==> src/rtl/mm_arbiter.sv <==
// Round-robin arbiter for the shared matrix memory.
// A requester keeps the grant for a whole transaction, until it drops its
// request. A hold watchdog revokes any grant that lasts max_hold_p cycles.
// Once the watchdog fires, timeout_o stays set until the next reset.
//
// state | meaning
// eIDLE | no owner; arbitrate among pending requests
// eBUSY | owner_r holds the memory
module mm_arbiter #(
  parameter int width_p    = 16,
  parameter int height_p   = 32,
  parameter int num_req_p  = 3,
  parameter int max_hold_p = 64,
  localparam int aw = $clog2(height_p),
  localparam int iw = (num_req_p > 1) ? $clog2(num_req_p) : 1,
  localparam int cw = $clog2(max_hold_p + 1)
) (
  input  logic                           clk_i,
  input  logic                           reset_i,
  input  logic [num_req_p-1:0]           req_i,
  output logic [num_req_p-1:0]           gnt_o,
  input  logic [num_req_p*aw-1:0]        rd_addr_i,
  input  logic [num_req_p*aw-1:0]        wr_addr_i,
  input  logic [num_req_p*width_p-1:0]   wr_data_i,
  input  logic [num_req_p-1:0]           wr_v_i,
  output logic [width_p-1:0]             rd_data_o,
  output logic [aw-1:0]                  mm_read_addr_o,
  input  logic [width_p-1:0]             mm_read_data_i,
  output logic [aw-1:0]                  mm_write_addr_o,
  output logic [width_p-1:0]             mm_write_data_o,
  output logic                           mm_write_v_o,
  output logic                           timeout_o
);

  typedef enum logic {eIDLE, eBUSY} state_e;

  state_e          state_r, state_n;
  logic [iw-1:0]   owner_r, owner_n;
  logic [iw-1:0]   last_r, last_n;
  logic [cw-1:0]   hold_cnt_r, hold_cnt_n;
  logic            timeout_r, timeout_n;
  logic [iw-1:0]   winner;
  logic            owner_req;
  logic            active;

  assign owner_req = req_i[owner_r];
  // Reset low also blocks the mux, so a write cannot land on the reset edge.
  assign active    = (state_r == eBUSY) && owner_req && reset_i;

  // Round-robin pick: the first set request after last_r, with wrap-around.
  // The loop runs from the farthest candidate to the nearest, so the nearest
  // set request is written last and wins.
  always_comb begin
    logic [iw-1:0] cand;
    cand   = '0;
    winner = last_r;
    for (int k = num_req_p; k >= 1; k--) begin
      cand = iw'((int'(last_r) + k) % num_req_p);
      if (req_i[cand]) winner = cand;
    end
  end

  // State register; the synchronous reset gives requester 0 first priority.
  always_ff @(posedge clk_i) begin
    if (!reset_i) begin
      state_r    <= eIDLE;
      owner_r    <= '0;
      last_r     <= iw'(num_req_p - 1);
      hold_cnt_r <= '0;
      timeout_r  <= 1'b0;
    end else begin
      state_r    <= state_n;
      owner_r    <= owner_n;
      last_r     <= last_n;
      hold_cnt_r <= hold_cnt_n;
      timeout_r  <= timeout_n;
    end
  end

  // Next state: grant, release, or revoke by the watchdog.
  always_comb begin
    state_n    = state_r;
    owner_n    = owner_r;
    last_n     = last_r;
    hold_cnt_n = hold_cnt_r;
    timeout_n  = timeout_r;
    case (state_r)
      eIDLE: begin
        if (|req_i) begin
          state_n    = eBUSY;
          owner_n    = winner;
          last_n     = winner;
          hold_cnt_n = cw'(1);
        end
      end
      eBUSY: begin
        if (!owner_req) begin
          state_n = eIDLE;
        end else if (hold_cnt_r == cw'(max_hold_p)) begin
          state_n   = eIDLE;
          timeout_n = 1'b1;
        end else begin
          hold_cnt_n = hold_cnt_r + 1'b1;
        end
      end
      default: state_n = eIDLE;
    endcase
  end

  // Grant and memory mux. Only the owner's slices are ever forwarded.
  always_comb begin
    gnt_o           = '0;
    mm_read_addr_o  = '0;
    mm_write_addr_o = '0;
    mm_write_data_o = '0;
    mm_write_v_o    = 1'b0;
    if (state_r == eBUSY) gnt_o[owner_r] = 1'b1;
    if (active) begin
      mm_read_addr_o  = rd_addr_i[int'(owner_r)*aw +: aw];
      mm_write_addr_o = wr_addr_i[int'(owner_r)*aw +: aw];
      mm_write_data_o = wr_data_i[int'(owner_r)*width_p +: width_p];
      mm_write_v_o    = wr_v_i[owner_r];
    end
  end

  assign rd_data_o = mm_read_data_i;
  assign timeout_o = timeout_r;

endmodule

==> config.mk <==
export PLATFORM = ihp-sg13g2
export DESIGN_NAME = mm_arbiter
export DESIGN_NICKNAME = d
export VERILOG_FILES = /design/src/rtl/mm_arbiter.sv
export SDC_FILE = /design/constraint.sdc
export NUM_CORES = 1
export LEC_CHECK = 0
export ABC_AREA = 1
export BUFFER_PORTS_ARGS = -buffer_cell sg13g2_buf_2
export CAP_MARGIN = 20
export CELL_PAD_IN_SITES_DETAIL_PLACEMENT = 0
export CELL_PAD_IN_SITES_GLOBAL_PLACEMENT = 1
export CORE_ASPECT_RATIO = 0.6
export CORE_UTILIZATION = 25
export CTS_CLUSTER_SIZE = 7
export DETAILED_ROUTE_END_ITERATION = 8
export HOLD_SLACK_MARGIN = 0.06
export PLACE_DENSITY_LB_ADDON = 0.1
export SLEW_MARGIN = 0
export SYNTH_ARGS = -nofsm -noshare
export SYNTH_HDL_FRONTEND = slang
export SYNTH_SLANG_ARGS = --single-unit
==> constraint.sdc <==
create_clock -name clk_i -period 1.3 [get_ports clk_i]
set_input_delay 0.13 -clock clk_i [delete_from_list [all_inputs] [get_ports clk_i]]
set_output_delay 0.13 -clock clk_i [all_outputs]
set_load 0.01 [all_outputs]
Word level (Yosys, flattened, before mapping)
Cells that the tools add are included.
{"block": "word_totals", "reg_bits": 13, "output_inout_bits": 47, "elab_cells": 61}
{"block": "classes", "n_addsub": 4, "mul": 1, "div": 3, "order_cmp": 5, "n_eq_ne": 4, "shifts": 3, "mux": 28, "bitwise_logic": 1, "reduce_logical": 7}
{"cell": "32-bit by 3-bit remainder unit with 32-bit output, second input constant", "count": 3}
{"cell": "48-bit by 7-bit variable part select with 16-bit output", "count": 1}
{"cell": "15-bit by 32-bit variable part select with 5-bit output", "count": 1}
{"cell": "7-bit two-way mux", "count": 3}
{"cell": "16-bit two-way mux", "count": 1}
{"cell": "15-bit by 6-bit variable part select with 5-bit output", "count": 1}
{"cell": "7-bit case mux with 2 select lines", "count": 1}
{"cell": "2-bit by 3-bit < comparator with 1-bit output, second input constant", "count": 4}
{"cell": "1-bit binary-select mux with 2-bit select", "count": 5}
{"cell": "1-bit two-way mux", "count": 10}
{"cell": "5-bit two-way mux", "count": 2}
{"cell": "7-bit by 1-bit adder with 7-bit output, second input constant", "count": 1}
{"cell": "7-bit == test, second input constant", "count": 1}
{"cell": "2-bit by 2-bit adder with 3-bit output, second input constant", "count": 2}
{"cell": "2-bit two-way mux", "count": 3}
{"cell": "3-bit AND reduction", "count": 2}
{"cell": "2-bit by 3-bit multiplier with 5-bit output, second input constant", "count": 1}
{"cell": "2-bit != test, second input constant", "count": 2}
{"cell": "2-bit by 1-bit adder with 3-bit output, second input constant", "count": 1}
{"cell": "1-bit logical AND", "count": 3}
{"cell": "3-bit two-way mux", "count": 1}
{"cell": "3-bit OR reduction", "count": 1}
{"cell": "1-bit demux with 2-bit select", "count": 1}
{"cell": "2-bit by 1-bit >= comparator with 1-bit output, second input constant", "count": 1}
{"cell": "4 further kinds", "count": 4}

Logic depth before layout (Yosys ltp)
Gate-level depths: netlist of run 1.
{"block": "logic_depth", "ltp_word": 7, "depth_mapped": 9}

Worst setup path after synthesis of run 1
Ideal clock, no wire load.
{"block": "synth_timing", "path_type": "register -> output", "startpoint": "register owner_r[0]", "endpoint": "output port mm_read_addr_o[3]", "arrival_time_ps": 897, "slack_ps": 273, "path_stages_with_launch": 8, "path_cell_list": "dfrbpq_1 inv_2 nor2_2 nand3_1 nand3_1 nand2_2 buf_4 a21oi_1"}
{"block": "synth_between", "elab_chain_cells": 5}
{"item": "start, declared", "line_no": "38", "rtl": "logic [iw-1:0] owner_r, owner_n;"}
{"item": "start signal, assigned", "line_no": "73", "rtl": "owner_r <= owner_n;"}
{"item": "branches (longest 4 deep; another with 2-bit by 3-bit multiplier with 5-bit output)"}
{"item": "5-bit two-way mux (*)", "line_no": "118", "rtl": "if (active) begin"}
{"item": "end, declared", "line_no": "27", "rtl": "output logic [aw-1:0] mm_read_addr_o,"}
Every way passes the cells marked *. The select of a mux whose other input is x is not followed.

Worst setup path after layout of run 1
{"block": "layout_timing", "startpoint": "register owner_r[0]", "endpoint": "output port mm_write_data_o[8]"}
{"block": "layout_between", "elab_chain_cells": 5}
{"item": "branches (longest 4 deep; another with 48-bit by 7-bit variable part select with 16-bit output)"}
{"item": "16-bit two-way mux (*)", "line_no": "118"}
{"item": "end, declared", "line_no": "30", "rtl": "output logic [width_p-1:0] mm_write_data_o,"}
Marks and branches as above.

==> results.json, run 1 <==
{
  "worst_slew_margin_rel": 0.906,
  "floorplan.initialDensity": 0.261,
  "antenna_cells": 0,
  "critical_path.startpoint": "owner_r[0]",
  "slowest_stage": "sg13g2_dfrbpq_2",
  "core-area_um2": 8930,
  "clk_transition_reported_paths_ps": 40,
  "cp.arrival_ps": 1090,
  "finalSetupViolCount": 0,
  "skew_ps": 0.998,
  "postPlaceCellArea_um2": 3430,
  "synth_ff_type": "sg13g2_dfrbpq_1",
  "antenna_violations_before_repair": 0,
  "routed-wl-metal3_um": 3960,
  "hold_viol_final": 0,
  "wl_metal4_um": 53,
  "min_period_over_period": 0.939,
  "max_clock_freq_mhz": 819,
  "synthMuxAreaShare": 0,
  "die_area_um2": 17500,
  "synthCells": 214,
  "hpwlAfterDp_um": 7600,
  "simple_gate_share_of_the_synthesized_area": 0.338,
  "worst-setup-path-type": "flop to output port",
  "stdcell_area_um2": 3560,
  "worst_hold_path_type": "input pin to flop",
  "rr_startpoint": "hold_cnt_r[6]",
  "mappedNetlistArea_um2": 2330,
  "synth_compound_gate_area_share": 0.285,
  "grt_first_pass_wirelength_um": 13200,
  "worst_setup_path_end_kind": "output port",
  "critical_path.cell_chain": "inv_2 > nor2_2 > buf_1 > buf_4 > a22oi_1 > a21oi_1 > buf_2",
  "timing.critical_path.required_ps": 1170,
  "power-per-cell-area_nw_per_um2": 337,
  "globalplace.congestion": 0.588,
  "synth.area.top_cells": "sg13g2_dfrbpq_1 25%, sg13g2_a21oi_1 12%, sg13g2_nand2_1 10%, sg13g2_a22oi_1 8.4%, sg13g2_nor2_1 7.5%",
  "well_tap_count": 0,
  "synth.yosys.seq_area_share": 0.252,
  "synth.cells.most_frequent": "33 x sg13g2_nand2_1, 30 x sg13g2_a21oi_1, 24 x sg13g2_nor2_1, 23 x sg13g2_buf_1, 18 x sg13g2_a22oi_1",
  "globalRouteTotalUtil": 0.0660,
  "status": "complete, no violations",
  "final_antenna_net_count": 0,
  "max-vdd-ir-drop_mv": 3.77,
  "cts-buffers-inserted": 3,
  "endpoint": "mm_write_data_o[8]",
  "synth_most_common_cell": "sg13g2_nand2_1",
  "max_cap_violations": 0,
  "avgRoutedWirePerCell_um": 25.3,
  "routedLengthmetal2_um": 4780,
  "finalWirelength_um": 8800,
  "die_height_um": 110,
  "grt_pass1_vias": 1961,
  "largest_family_of_logic_cells_by_synthesized_area": "simple AND/OR/NAND/NOR gates",
  "syn_avg_cell_area_um2": 10.9,
  "floorplan.rows": 19,
  "cts.htree.levels": 1,
  "clockBufferDepth": 2,
  "pins_over_their_fanout_limit": 0,
  "tritoncts": "done",
  "max_fo_critical_path": 8,
  "finalHoldWorstSlack_ps": 165,
  "cts-root-buf": "sg13g2_buf_4",
  "io_pins": 149,
  "transition_time_at_the_pin_with_the_least_slew_margin_ps": 235,
  "final_core_util": 0.399,
  "vias_per_cell": 5.25,
  "r2r-end": "hold_cnt_r[2]",
  "worst-r2r-cell-count": 7,
  "final_max_slew_viol_count": 0,
  "detailroute.via_count": 1823,
  "yosys.area_share.xor_xnor": 0,
  "leakagePower_nw": 345,
  "synth_seq_cells": 12,
  "numPortBuffers": 116,
  "fp.dieW_um": 160,
  "routed.top_layer": "Metal4",
  "crit_buf_inv": 4,
  "synth_largest_area_cell": "sg13g2_dfrbpq_1",
  "grt_max_degree": 9,
  "layout.filler_cells": 627,
  "reg_to_reg_setup_timing_slack_ps": 230,
  "worstSetupPathDepth": 7,
  "final_net_count": 451,
  "grt-ovfl-total": 0,
  "totalNegativeSetupSlack_ps": 0,
  "residual_drc": 0,
  "critical_path.top_delay_family": "buffers and inverters",
  "drt_iter0_drc": 57,
  "post_cts_hold_buffer_count": 0,
  "area_growth_syn_to_layout_pct": 52.7,
  "dr.pass1.iters": 4,
  "clock-sinks": 12,
  "setup.worst_path.start_class": "flop",
  "rsz0062_at_grt": "yes",
  "p_total_mw": 1.20,
  "area_share_of_the_largest_cell_type_after_synthesis": 0.252,
  "synthesis.yosys.warnings": 1,
  "cp_slowest_stage_delay_ps": 230,
  "worst_skew_pair.late_latency_ps": 170,
  "drive_gt1_frac": 0.406,
  "synth_cell_types": 21,
  "post-route-min-period_ps": 1220
}
## registers in the layout (all words and copies together), names as in the netlist
signal / flops
state_r: 1
hold_cnt_r: 7
last_r: 1
owner_r: 2
timeout_o: 1
## worst min path at each step
| stage | startpoint | endpoint | slack [ps] | cells past startpoint |
|---|---|---|---|---|
| 2_1_floorplan | reset_i | hold_cnt_r[1] | 220 | 2 |
| 6_report | reset_i | hold_cnt_r[0] | 170 | 3 |
| 3_5_place_dp | mm_read_data_i[10] | rd_data_o[10] | 260 | 0 |
| 4_1_cts | reset_i | hold_cnt_r[0] | 170 | 3 |
| 5_1_grt | reset_i | hold_cnt_r[1] | 170 | 3 |
| 3_3_place_gp | mm_read_data_i[10] | rd_data_o[10] | 260 | 0 |
## per-layer routing
| layer | GRT usage | up-vias |
|---|---|---|
| Metal1 | - | 993 |
| Metal2 | 0.158 | 818 |
| Metal3 | 0.111 | 12 |
| Metal4 | 0.00131 | 0 |
| Metal5 | 0 | - |
## where the power goes
part           switching [mW]  internal, mW
Clock                  0.0779        0.0850
Combinational           0.265         0.226
Sequential             0.0189         0.530
Total                   0.361         0.841
## placed cells by master, fill, tap and decap left out
cell	instances
sg13g2_nand3_1	12
sg13g2_o21ai_1	6
sg13g2_and2_1	1
sg13g2_nand2_2	3
sg13g2_a221oi_1	9
sg13g2_a21o_1	1
sg13g2_nand2_1	33
sg13g2_inv_1	15
sg13g2_a21oi_1	30
sg13g2_nor3_1	6
sg13g2_nand3b_1	2
sg13g2_a22oi_1	18
sg13g2_buf_4	6
sg13g2_nand4_1	2
sg13g2_buf_1	15
sg13g2_dfrbpq_1	10
sg13g2_inv_2	1
sg13g2_nor2_1	23
sg13g2_nor2_2	3
sg13g2_tiehi	12
sg13g2_dfrbpq_2	2
sg13g2_nor2b_1	11
sg13g2_buf_2	126
## cell type report
class / count / area [µm²] / share of cell area
Tie cell: 12 / 87.1 / 0.0244
Timing Repair Buffer: 144 / 1300 / 0.364
Multi-Input combinational cell: 160 / 1460 / 0.409
Sequential cell: 12 / 591 / 0.166
Inverter: 16 / 88.9 / 0.0249
Clock buffer: 3 / 43.5 / 0.0122
## what timing repair did
item | CTS | global route
setup endpoints to repair | 19 | 26
setup buffers | 2 | 4
resized for setup | 8 | 9
## through the flow
stage	cells	setup slack [ps]
finish	347	79.3
global route	347	-21.2
CTS	343	2.23
detailed placement	338	95.4
global placement	338	84.0
floorplan	225	273
## cell families after synthesis
| family | Yosys count |
|---|---|
| and+or+nand+nor | 96 |
| AOI/OAI and AO/OA | 64 |
| buffers and inverters | 41 |
| DFF | 12 |
| other | 1 |
## worst register-to-register path: stages, from the launching register on
cell,delay [ps]
sg13g2_dfrbpq_1,200
sg13g2_inv_1,60
sg13g2_nor3_1,100
sg13g2_nand3_1,160
sg13g2_nand2_2,100
sg13g2_buf_1,140
sg13g2_nand3_1,90
sg13g2_a21oi_1,90
(Power assumes the default switching activity.)
==> inputs of run 2 (changes only) <==
--- a/config.mk
+++ b/config.mk
@@ -5,13 +5,12 @@
 export SDC_FILE = /design/constraint.sdc
 export NUM_CORES = 1
 export LEC_CHECK = 0
-export ABC_AREA = 1
 export BUFFER_PORTS_ARGS = -buffer_cell sg13g2_buf_2
 export CAP_MARGIN = 20
 export CELL_PAD_IN_SITES_DETAIL_PLACEMENT = 0
 export CELL_PAD_IN_SITES_GLOBAL_PLACEMENT = 1
 export CORE_ASPECT_RATIO = 0.6
-export CORE_UTILIZATION = 25
+export CORE_UTILIZATION = 28
 export CTS_CLUSTER_SIZE = 7
 export DETAILED_ROUTE_END_ITERATION = 8
 export HOLD_SLACK_MARGIN = 0.06
==> run 2 against run 1 <==
Effect of this change: global-route usage down 0.21 points; sequential power decreased by 4.4%; combinational power down 5.7%; synthesized area is 13% higher; worst hold slack improved by 7.4 ps; highest routed layer unchanged; wire length rose by 1.8%.
==> results.json, run 2 <==
{
  "skew_ps": 1.38,
  "avgRoutedWirePerCell_um": 27.0,
  "synth_ff_type": "sg13g2_dfrbpq_1",
  "area_share_of_the_largest_cell_type_after_synthesis": 0.223,
  "grt-ovfl-total": 0,
  "cts-root-buf": "sg13g2_buf_4",
  "synth_largest_area_cell": "sg13g2_dfrbpq_1",
  "hold_viol_final": 0,
  "final_net_count": 436,
  "synth.cells.most_frequent": "32 x sg13g2_a22oi_1, 28 x sg13g2_mux2_1, 27 x sg13g2_buf_1, 21 x sg13g2_nor2_2, 15 x sg13g2_nor2_1",
  "power.share.sequential": 0.452,
  "floorplan.initialDensity": 0.295,
  "p_total_mw": 1.16,
  "grt_pass1_vias": 1822,
  "finalWirelength_um": 8950,
  "synthCells": 203,
  "final_antenna_net_count": 0,
  "worst-setup-path-type": "flop to output port",
  "area_growth_syn_to_layout_pct": 51.5,
  "globalRouteTotalUtil": 0.0639,
  "die_area_um2": 17700,
  "timing.critical_path.required_ps": 1170,
  "synth_most_common_cell": "sg13g2_a22oi_1",
  "drt_iter0_drc": 79,
  "total_switching_power_mw": 0.301,
  "mappedNetlistArea_um2": 2640,
  "finalSetupViolCount": 0,
  "internal-power_mw": 0.860,
  "max_cap_violations": 0,
  "pwr-share-comb": 0.397,
  "cp.arrival_ps": 1130,
  "cts.htree.levels": 1,
  "residual_drc": 0,
  "leakagePower_nw": 336,
  "floorplan.rows": 19,
  "cts-buffers-inserted": 3,
  "grt_first_pass_wirelength_um": 12800,
  "antenna_cells": 0,
  "detailroute.via_count": 1805,
  "layout.cells.most_common": "sg13g2_buf_2",
  "synth.area.top_cells": "sg13g2_dfrbpq_1 22%, sg13g2_mux2_1 19%, sg13g2_a22oi_1 13%, sg13g2_nor2_2 8.7%, sg13g2_buf_1 7.4%",
  "power.share.switching": 0.259,
  "clockBufferDepth": 2,
  "clk_transition_reported_paths_ps": 50,
  "synthesis.yosys.warnings": 1,
  "pins_over_their_fanout_limit": 0,
  "clock-sinks": 12,
  "worst_slew_margin_rel": 0.936,
  "worst_skew_pair.late_latency_ps": 180,
  "worst_setup_path_end_kind": "output port",
  "grt_max_degree": 9,
  "most-common-layout-cells": "127 x sg13g2_buf_2, 32 x sg13g2_a22oi_1, 28 x sg13g2_mux2_1, 28 x sg13g2_nor2_2, 14 x sg13g2_a21oi_1",
  "drive_gt1_frac": 0.515,
  "largest_registers": "hold_cnt_r: 7 flops, owner_r: 2 flops",
  "worst_hold_path_type": "input pin to flop",
  "transition_time_at_the_pin_with_the_least_slew_margin_ps": 161,
  "largest_register_ff_count": 7,
  "vias_per_cell": 5.44,
  "synth_cell_types": 26,
  "well_tap_count": 0,
  "globalplace.congestion": 0.550,
  "fp.dieW_um": 160,
  "min_period_over_period": 0.970,
  "multi_input_area_um2": 1760,
  "die_height_um": 110,
  "final_core_util": 0.446,
  "syn_avg_cell_area_um2": 13.0,
  "antenna_violations_before_repair": 0,
  "seq_area_um2": 591,
  "post-route-min-period_ps": 1260,
  "hpwlAfterDp_um": 7540,
  "numPortBuffers": 116,
  "final_max_slew_viol_count": 0,
  "largest_register": "hold_cnt_r",
  "layout.filler_cells": 572,
  "status": "complete, no violations",
  "rsz0062_at_grt": "yes",
  "io_pins": 149,
  "max-vdd-ir-drop_mv": 2.49,
  "dr.pass1.iters": 4,
  "core-area_um2": 8960,
  "synth_seq_cells": 12,
  "max_fo_critical_path": 7,
  "max_clock_freq_mhz": 793,
  "synth.yosys.seq_area_share": 0.223,
  "post_cts_hold_buffer_count": 0,
  "finalHoldWorstSlack_ps": 172,
  "power-per-cell-area_nw_per_um2": 290,
  "p_clk_frac": 0.150,
  "tritoncts": "done",
  "setup.worst_path.start_class": "flop"
}
## run 2: changes by cell type after synthesis, sizes merged, moves of 6 or more
cell	previous run	this run
mux2	0	29
nand2	36	7
a21oi	30	14
a22oi	18	32
inv	16	5
nor2	26	36
a221oi	9	0
buf	25	32
nor2b	11	5
## run 2: layout make-up
type	instances	share of cell area
Clock buffer	3	0.0109
Inverter	5	0.00680
Timing Repair Buffer	147	0.373
Sequential cell	12	0.148
Tie cell	12	0.0218
Multi-Input combinational cell	153	0.439
## run 2: power groups by stage
stage                     clock network [mW]  logic (mW)  registers (mW)
final                                  0.174       0.462           0.525
after global routing                   0.195       0.500           0.526
after CTS                              0.179       0.431           0.525
after detailed placement                   0       0.412           0.532
after global placement                     0       0.412           0.531
after floorplan                            0       0.272           0.531
## run 2: worst paths after layout
check	start	to	slack, ps	cells past startpoint
setup / recovery	owner_r[0]	mm_read_addr_o[3]	40	8
hold / removal	req_i[2]	last_r[1]	170	3
setup reg to reg	hold_cnt_r[5]	hold_cnt_r[1]	200	6
hold reg to reg	timeout_o	timeout_o	290	2
## run 2: kinds of logic after synthesis
kind of cell / share of synthesized area
mux: 0.200
compound gates: 0.195
flops: 0.223
simple gates: 0.261
other cells: 0.00275
buf+inv: 0.118
## run 2: per-layer routing
layer / part of all wire / up-vias / track usage / wire, µm
Metal1: - / 968 / - / -
Metal2: 0.52 / 805 / 0.149 / 4700
Metal3: 0.46 / 32 / 0.110 / 4150
Metal4: 0.011 / 0 / 0.00235 / 100
Metal5: 0 / - / 0 / 0
## run 2: what timing repair did
| item | 4_1_cts | 5_1_grt |
|---|---|---|
| resized for setup | 11 | 19 |
| cloned | 0 | 0 |
| setup endpoints to repair | 26 | 27 |
| pin swaps | 2 | 25 |
| setup buffers | 4 | 4 |
## run 2: critical path, stage by stage (launching register included)
cell and delay (ps):
sg13g2_dfrbpq_2 200, sg13g2_mux2_1 140, sg13g2_mux2_2 110, sg13g2_and2_2 110, sg13g2_nand2_2 60, sg13g2_buf_8 110
sg13g2_buf_16 80, sg13g2_nor2_2 40, sg13g2_buf_2 100
## run 2: stage by stage
stage | std cells | cell area (µm²) | TNS (ps) | setup WS (ps)
after detailed placement | 321 | 3700 | 0 | 52.5
after global routing | 332 | 4000 | -253 | -24.2
after global placement | 321 | 3700 | 0 | 80.4
after CTS | 328 | 3840 | 0 | 3.01
final | 332 | 4000 | 0 | 39.6
after floorplan | 214 | 2720 | 0 | 259
==> inputs of run 3 (changes only) <==
--- a/config.mk
+++ b/config.mk
@@ -11,6 +11,7 @@
 export CELL_PAD_IN_SITES_GLOBAL_PLACEMENT = 1
 export CORE_ASPECT_RATIO = 0.6
 export CORE_UTILIZATION = 28
+export CTS_BUF_LIST = sg13g2_buf_16
 export CTS_CLUSTER_SIZE = 7
 export DETAILED_ROUTE_END_ITERATION = 8
 export HOLD_SLACK_MARGIN = 0.06
==> run 3 against run 2 <==
Effect of this change: sequential power increased by 0.8%; flip-flop and latch count is the same; sequential share of layout area grew 0.12 points; clock-buffer cell count stayed put; setup slack better by 44 ps; final area decreased by 1.1%; power grew 22%; critical path depth is the same; critical endpoint is now mm_write_data_o[1].
==> results.json, run 3 (synthesis results as in run 2) <==
{
  "leakagePower_nw": 336,
  "final_net_count": 434,
  "power.share.switching": 0.226,
  "max_clock_freq_mhz": 822,
  "floorplan.rows": 19,
  "status": "complete, no violations",
  "hold_viol_final": 0,
  "largest_register": "hold_cnt_r",
  "grt-ovfl-total": 0,
  "dr.pass1.iters": 4,
  "vias_per_cell": 5.51,
  "final_max_slew_viol_count": 0,
  "worst_skew_pair.late_latency_ps": 120,
  "numPortBuffers": 116,
  "clock-sinks": 12,
  "finalWirelength_um": 8850,
  "detailroute.via_count": 1817,
  "transition_time_at_the_pin_with_the_least_slew_margin_ps": 215,
  "cp.arrival_ps": 1090,
  "timing.critical_path.required_ps": 1170,
  "p_clk_frac": 0.319,
  "setup.worst_path.start_class": "flop",
  "antenna_violations_before_repair": 0,
  "worst_hold_path_type": "input pin to flop",
  "pwr-share-comb": 0.307,
  "finalSetupViolCount": 0,
  "final_core_util": 0.441,
  "max_fo_critical_path": 7,
  "antenna_cells": 0,
  "core-area_um2": 8960,
  "skew_ps": 0.337,
  "max-vdd-ir-drop_mv": 2.53,
  "drive_gt1_frac": 0.479,
  "stdcell_count": 330,
  "final_antenna_net_count": 0,
  "power-per-cell-area_nw_per_um2": 358,
  "layout.filler_cells": 582,
  "worst_slew_margin_rel": 0.914,
  "min_delay_path_depth": 3,
  "well_tap_count": 0,
  "largest_register_ff_count": 7,
  "pins_over_their_fanout_limit": 0,
  "globalplace.congestion": 0.550,
  "die_height_um": 110,
  "area_growth_syn_to_layout_pct": 49.8,
  "max_cap_violations": 0,
  "grt_first_pass_wirelength_um": 12700,
  "internal-power_mw": 1.09,
  "clk_transition_reported_paths_ps": 20,
  "most-common-layout-cells": "121 x sg13g2_buf_2, 32 x sg13g2_a22oi_1, 28 x sg13g2_mux2_1",
  "cts-buffers-inserted": 3,
  "grt_max_degree": 9,
  "die_area_um2": 17700,
  "cts-root-buf": "sg13g2_buf_16",
  "min_period_over_period": 0.935,
  "hpwlAfterDp_um": 7540,
  "fp.dieW_um": 160,
  "power.share.sequential": 0.374,
  "avgRoutedWirePerCell_um": 26.8,
  "grt_pass1_vias": 1826,
  "globalRouteTotalUtil": 0.0630,
  "residual_drc": 0,
  "totalNegativeSetupSlack_ps": 0,
  "drt_iter0_drc": 71,
  "floorplan.initialDensity": 0.295,
  "largest_registers": "hold_cnt_r: 7 flops, owner_r: 2 flops",
  "io_pins": 149,
  "tritoncts": "done",
  "cts.htree.levels": 1,
  "layout.cells.most_common": "sg13g2_buf_2",
  "total_switching_power_mw": 0.320,
  "worst-setup-path-type": "flop to output port",
  "clockBufferDepth": 2,
  "worst-r2r-cell-count": 6,
  "post-route-min-period_ps": 1220,
  "dp_cells": 321,
  "worst_setup_path_end_kind": "output port"
}
## run 3: per-layer routing
metal   part of all wire  routed length (µm)  GRT usage  vias up
Metal5                 0                   0          0        -
Metal4             0.020                 180    0.00235        0
Metal3              0.47                4130      0.108       32
Metal2              0.51                4540      0.147      821
Metal1                 -                   -          -      964
## run 3: final cells by class
cell class / count / area, µm² / share of cell area
clock buffers: 3 / 136 / 0.0344
inverters: 5 / 29.0 / 0.00734
multi-input cells: 153 / 1740 / 0.439
flip-flops and latches: 12 / 590 / 0.149
tie cells: 12 / 87.1 / 0.0220
repair buffers: 145 / 1380 / 0.348
## run 3: critical path: stages (launching register included)
cell and delay (ps):
sg13g2_dfrbpq_2 200, sg13g2_mux2_1 140, sg13g2_mux2_2 120, sg13g2_and2_2 110, sg13g2_nand2_2 60, sg13g2_buf_8 90
sg13g2_buf_8 80, sg13g2_nor2_1 60, sg13g2_buf_2 100
## run 3: power by group through the flow
stage	clock network (mW)	logic [mW]	registers [mW]
floorplan	0	0.272	0.531
global placement	0	0.412	0.531
detailed placement	0	0.412	0.532
CTS	0.461	0.417	0.528
global route	0.476	0.470	0.531
finish	0.451	0.434	0.529
## run 3: path summary, 6_finish.rpt
path                 start                  to  slack [ps]
max             owner_r[0]  mm_write_data_o[1]          80
min               req_i[2]           last_r[1]         230
max reg2reg  hold_cnt_r[5]       hold_cnt_r[6]         200
min reg2reg      timeout_o           timeout_o         280
## run 3: repair_timing
action                                  CTS  global route
setup buffers                             2             4
hold buffers                              0             0
cloned                                    0             0
pin swaps                                 1             1
endpoints found under the setup margin   22            27
gates resized for setup                   2            11
## run 3: metrics by stage
step	power [mW]	instance area, µm²	hold slack (ps)	setup WS [ps]
2_1_floorplan	0.803	2720	245	259
5_1_grt	1.48	3960	229	-1.33
3_5_place_dp	0.944	3700	260	52.5
3_3_place_gp	0.943	3700	260	80.4
6_report	1.41	3960	230	83.9
4_1_cts	1.41	3850	220	14.6
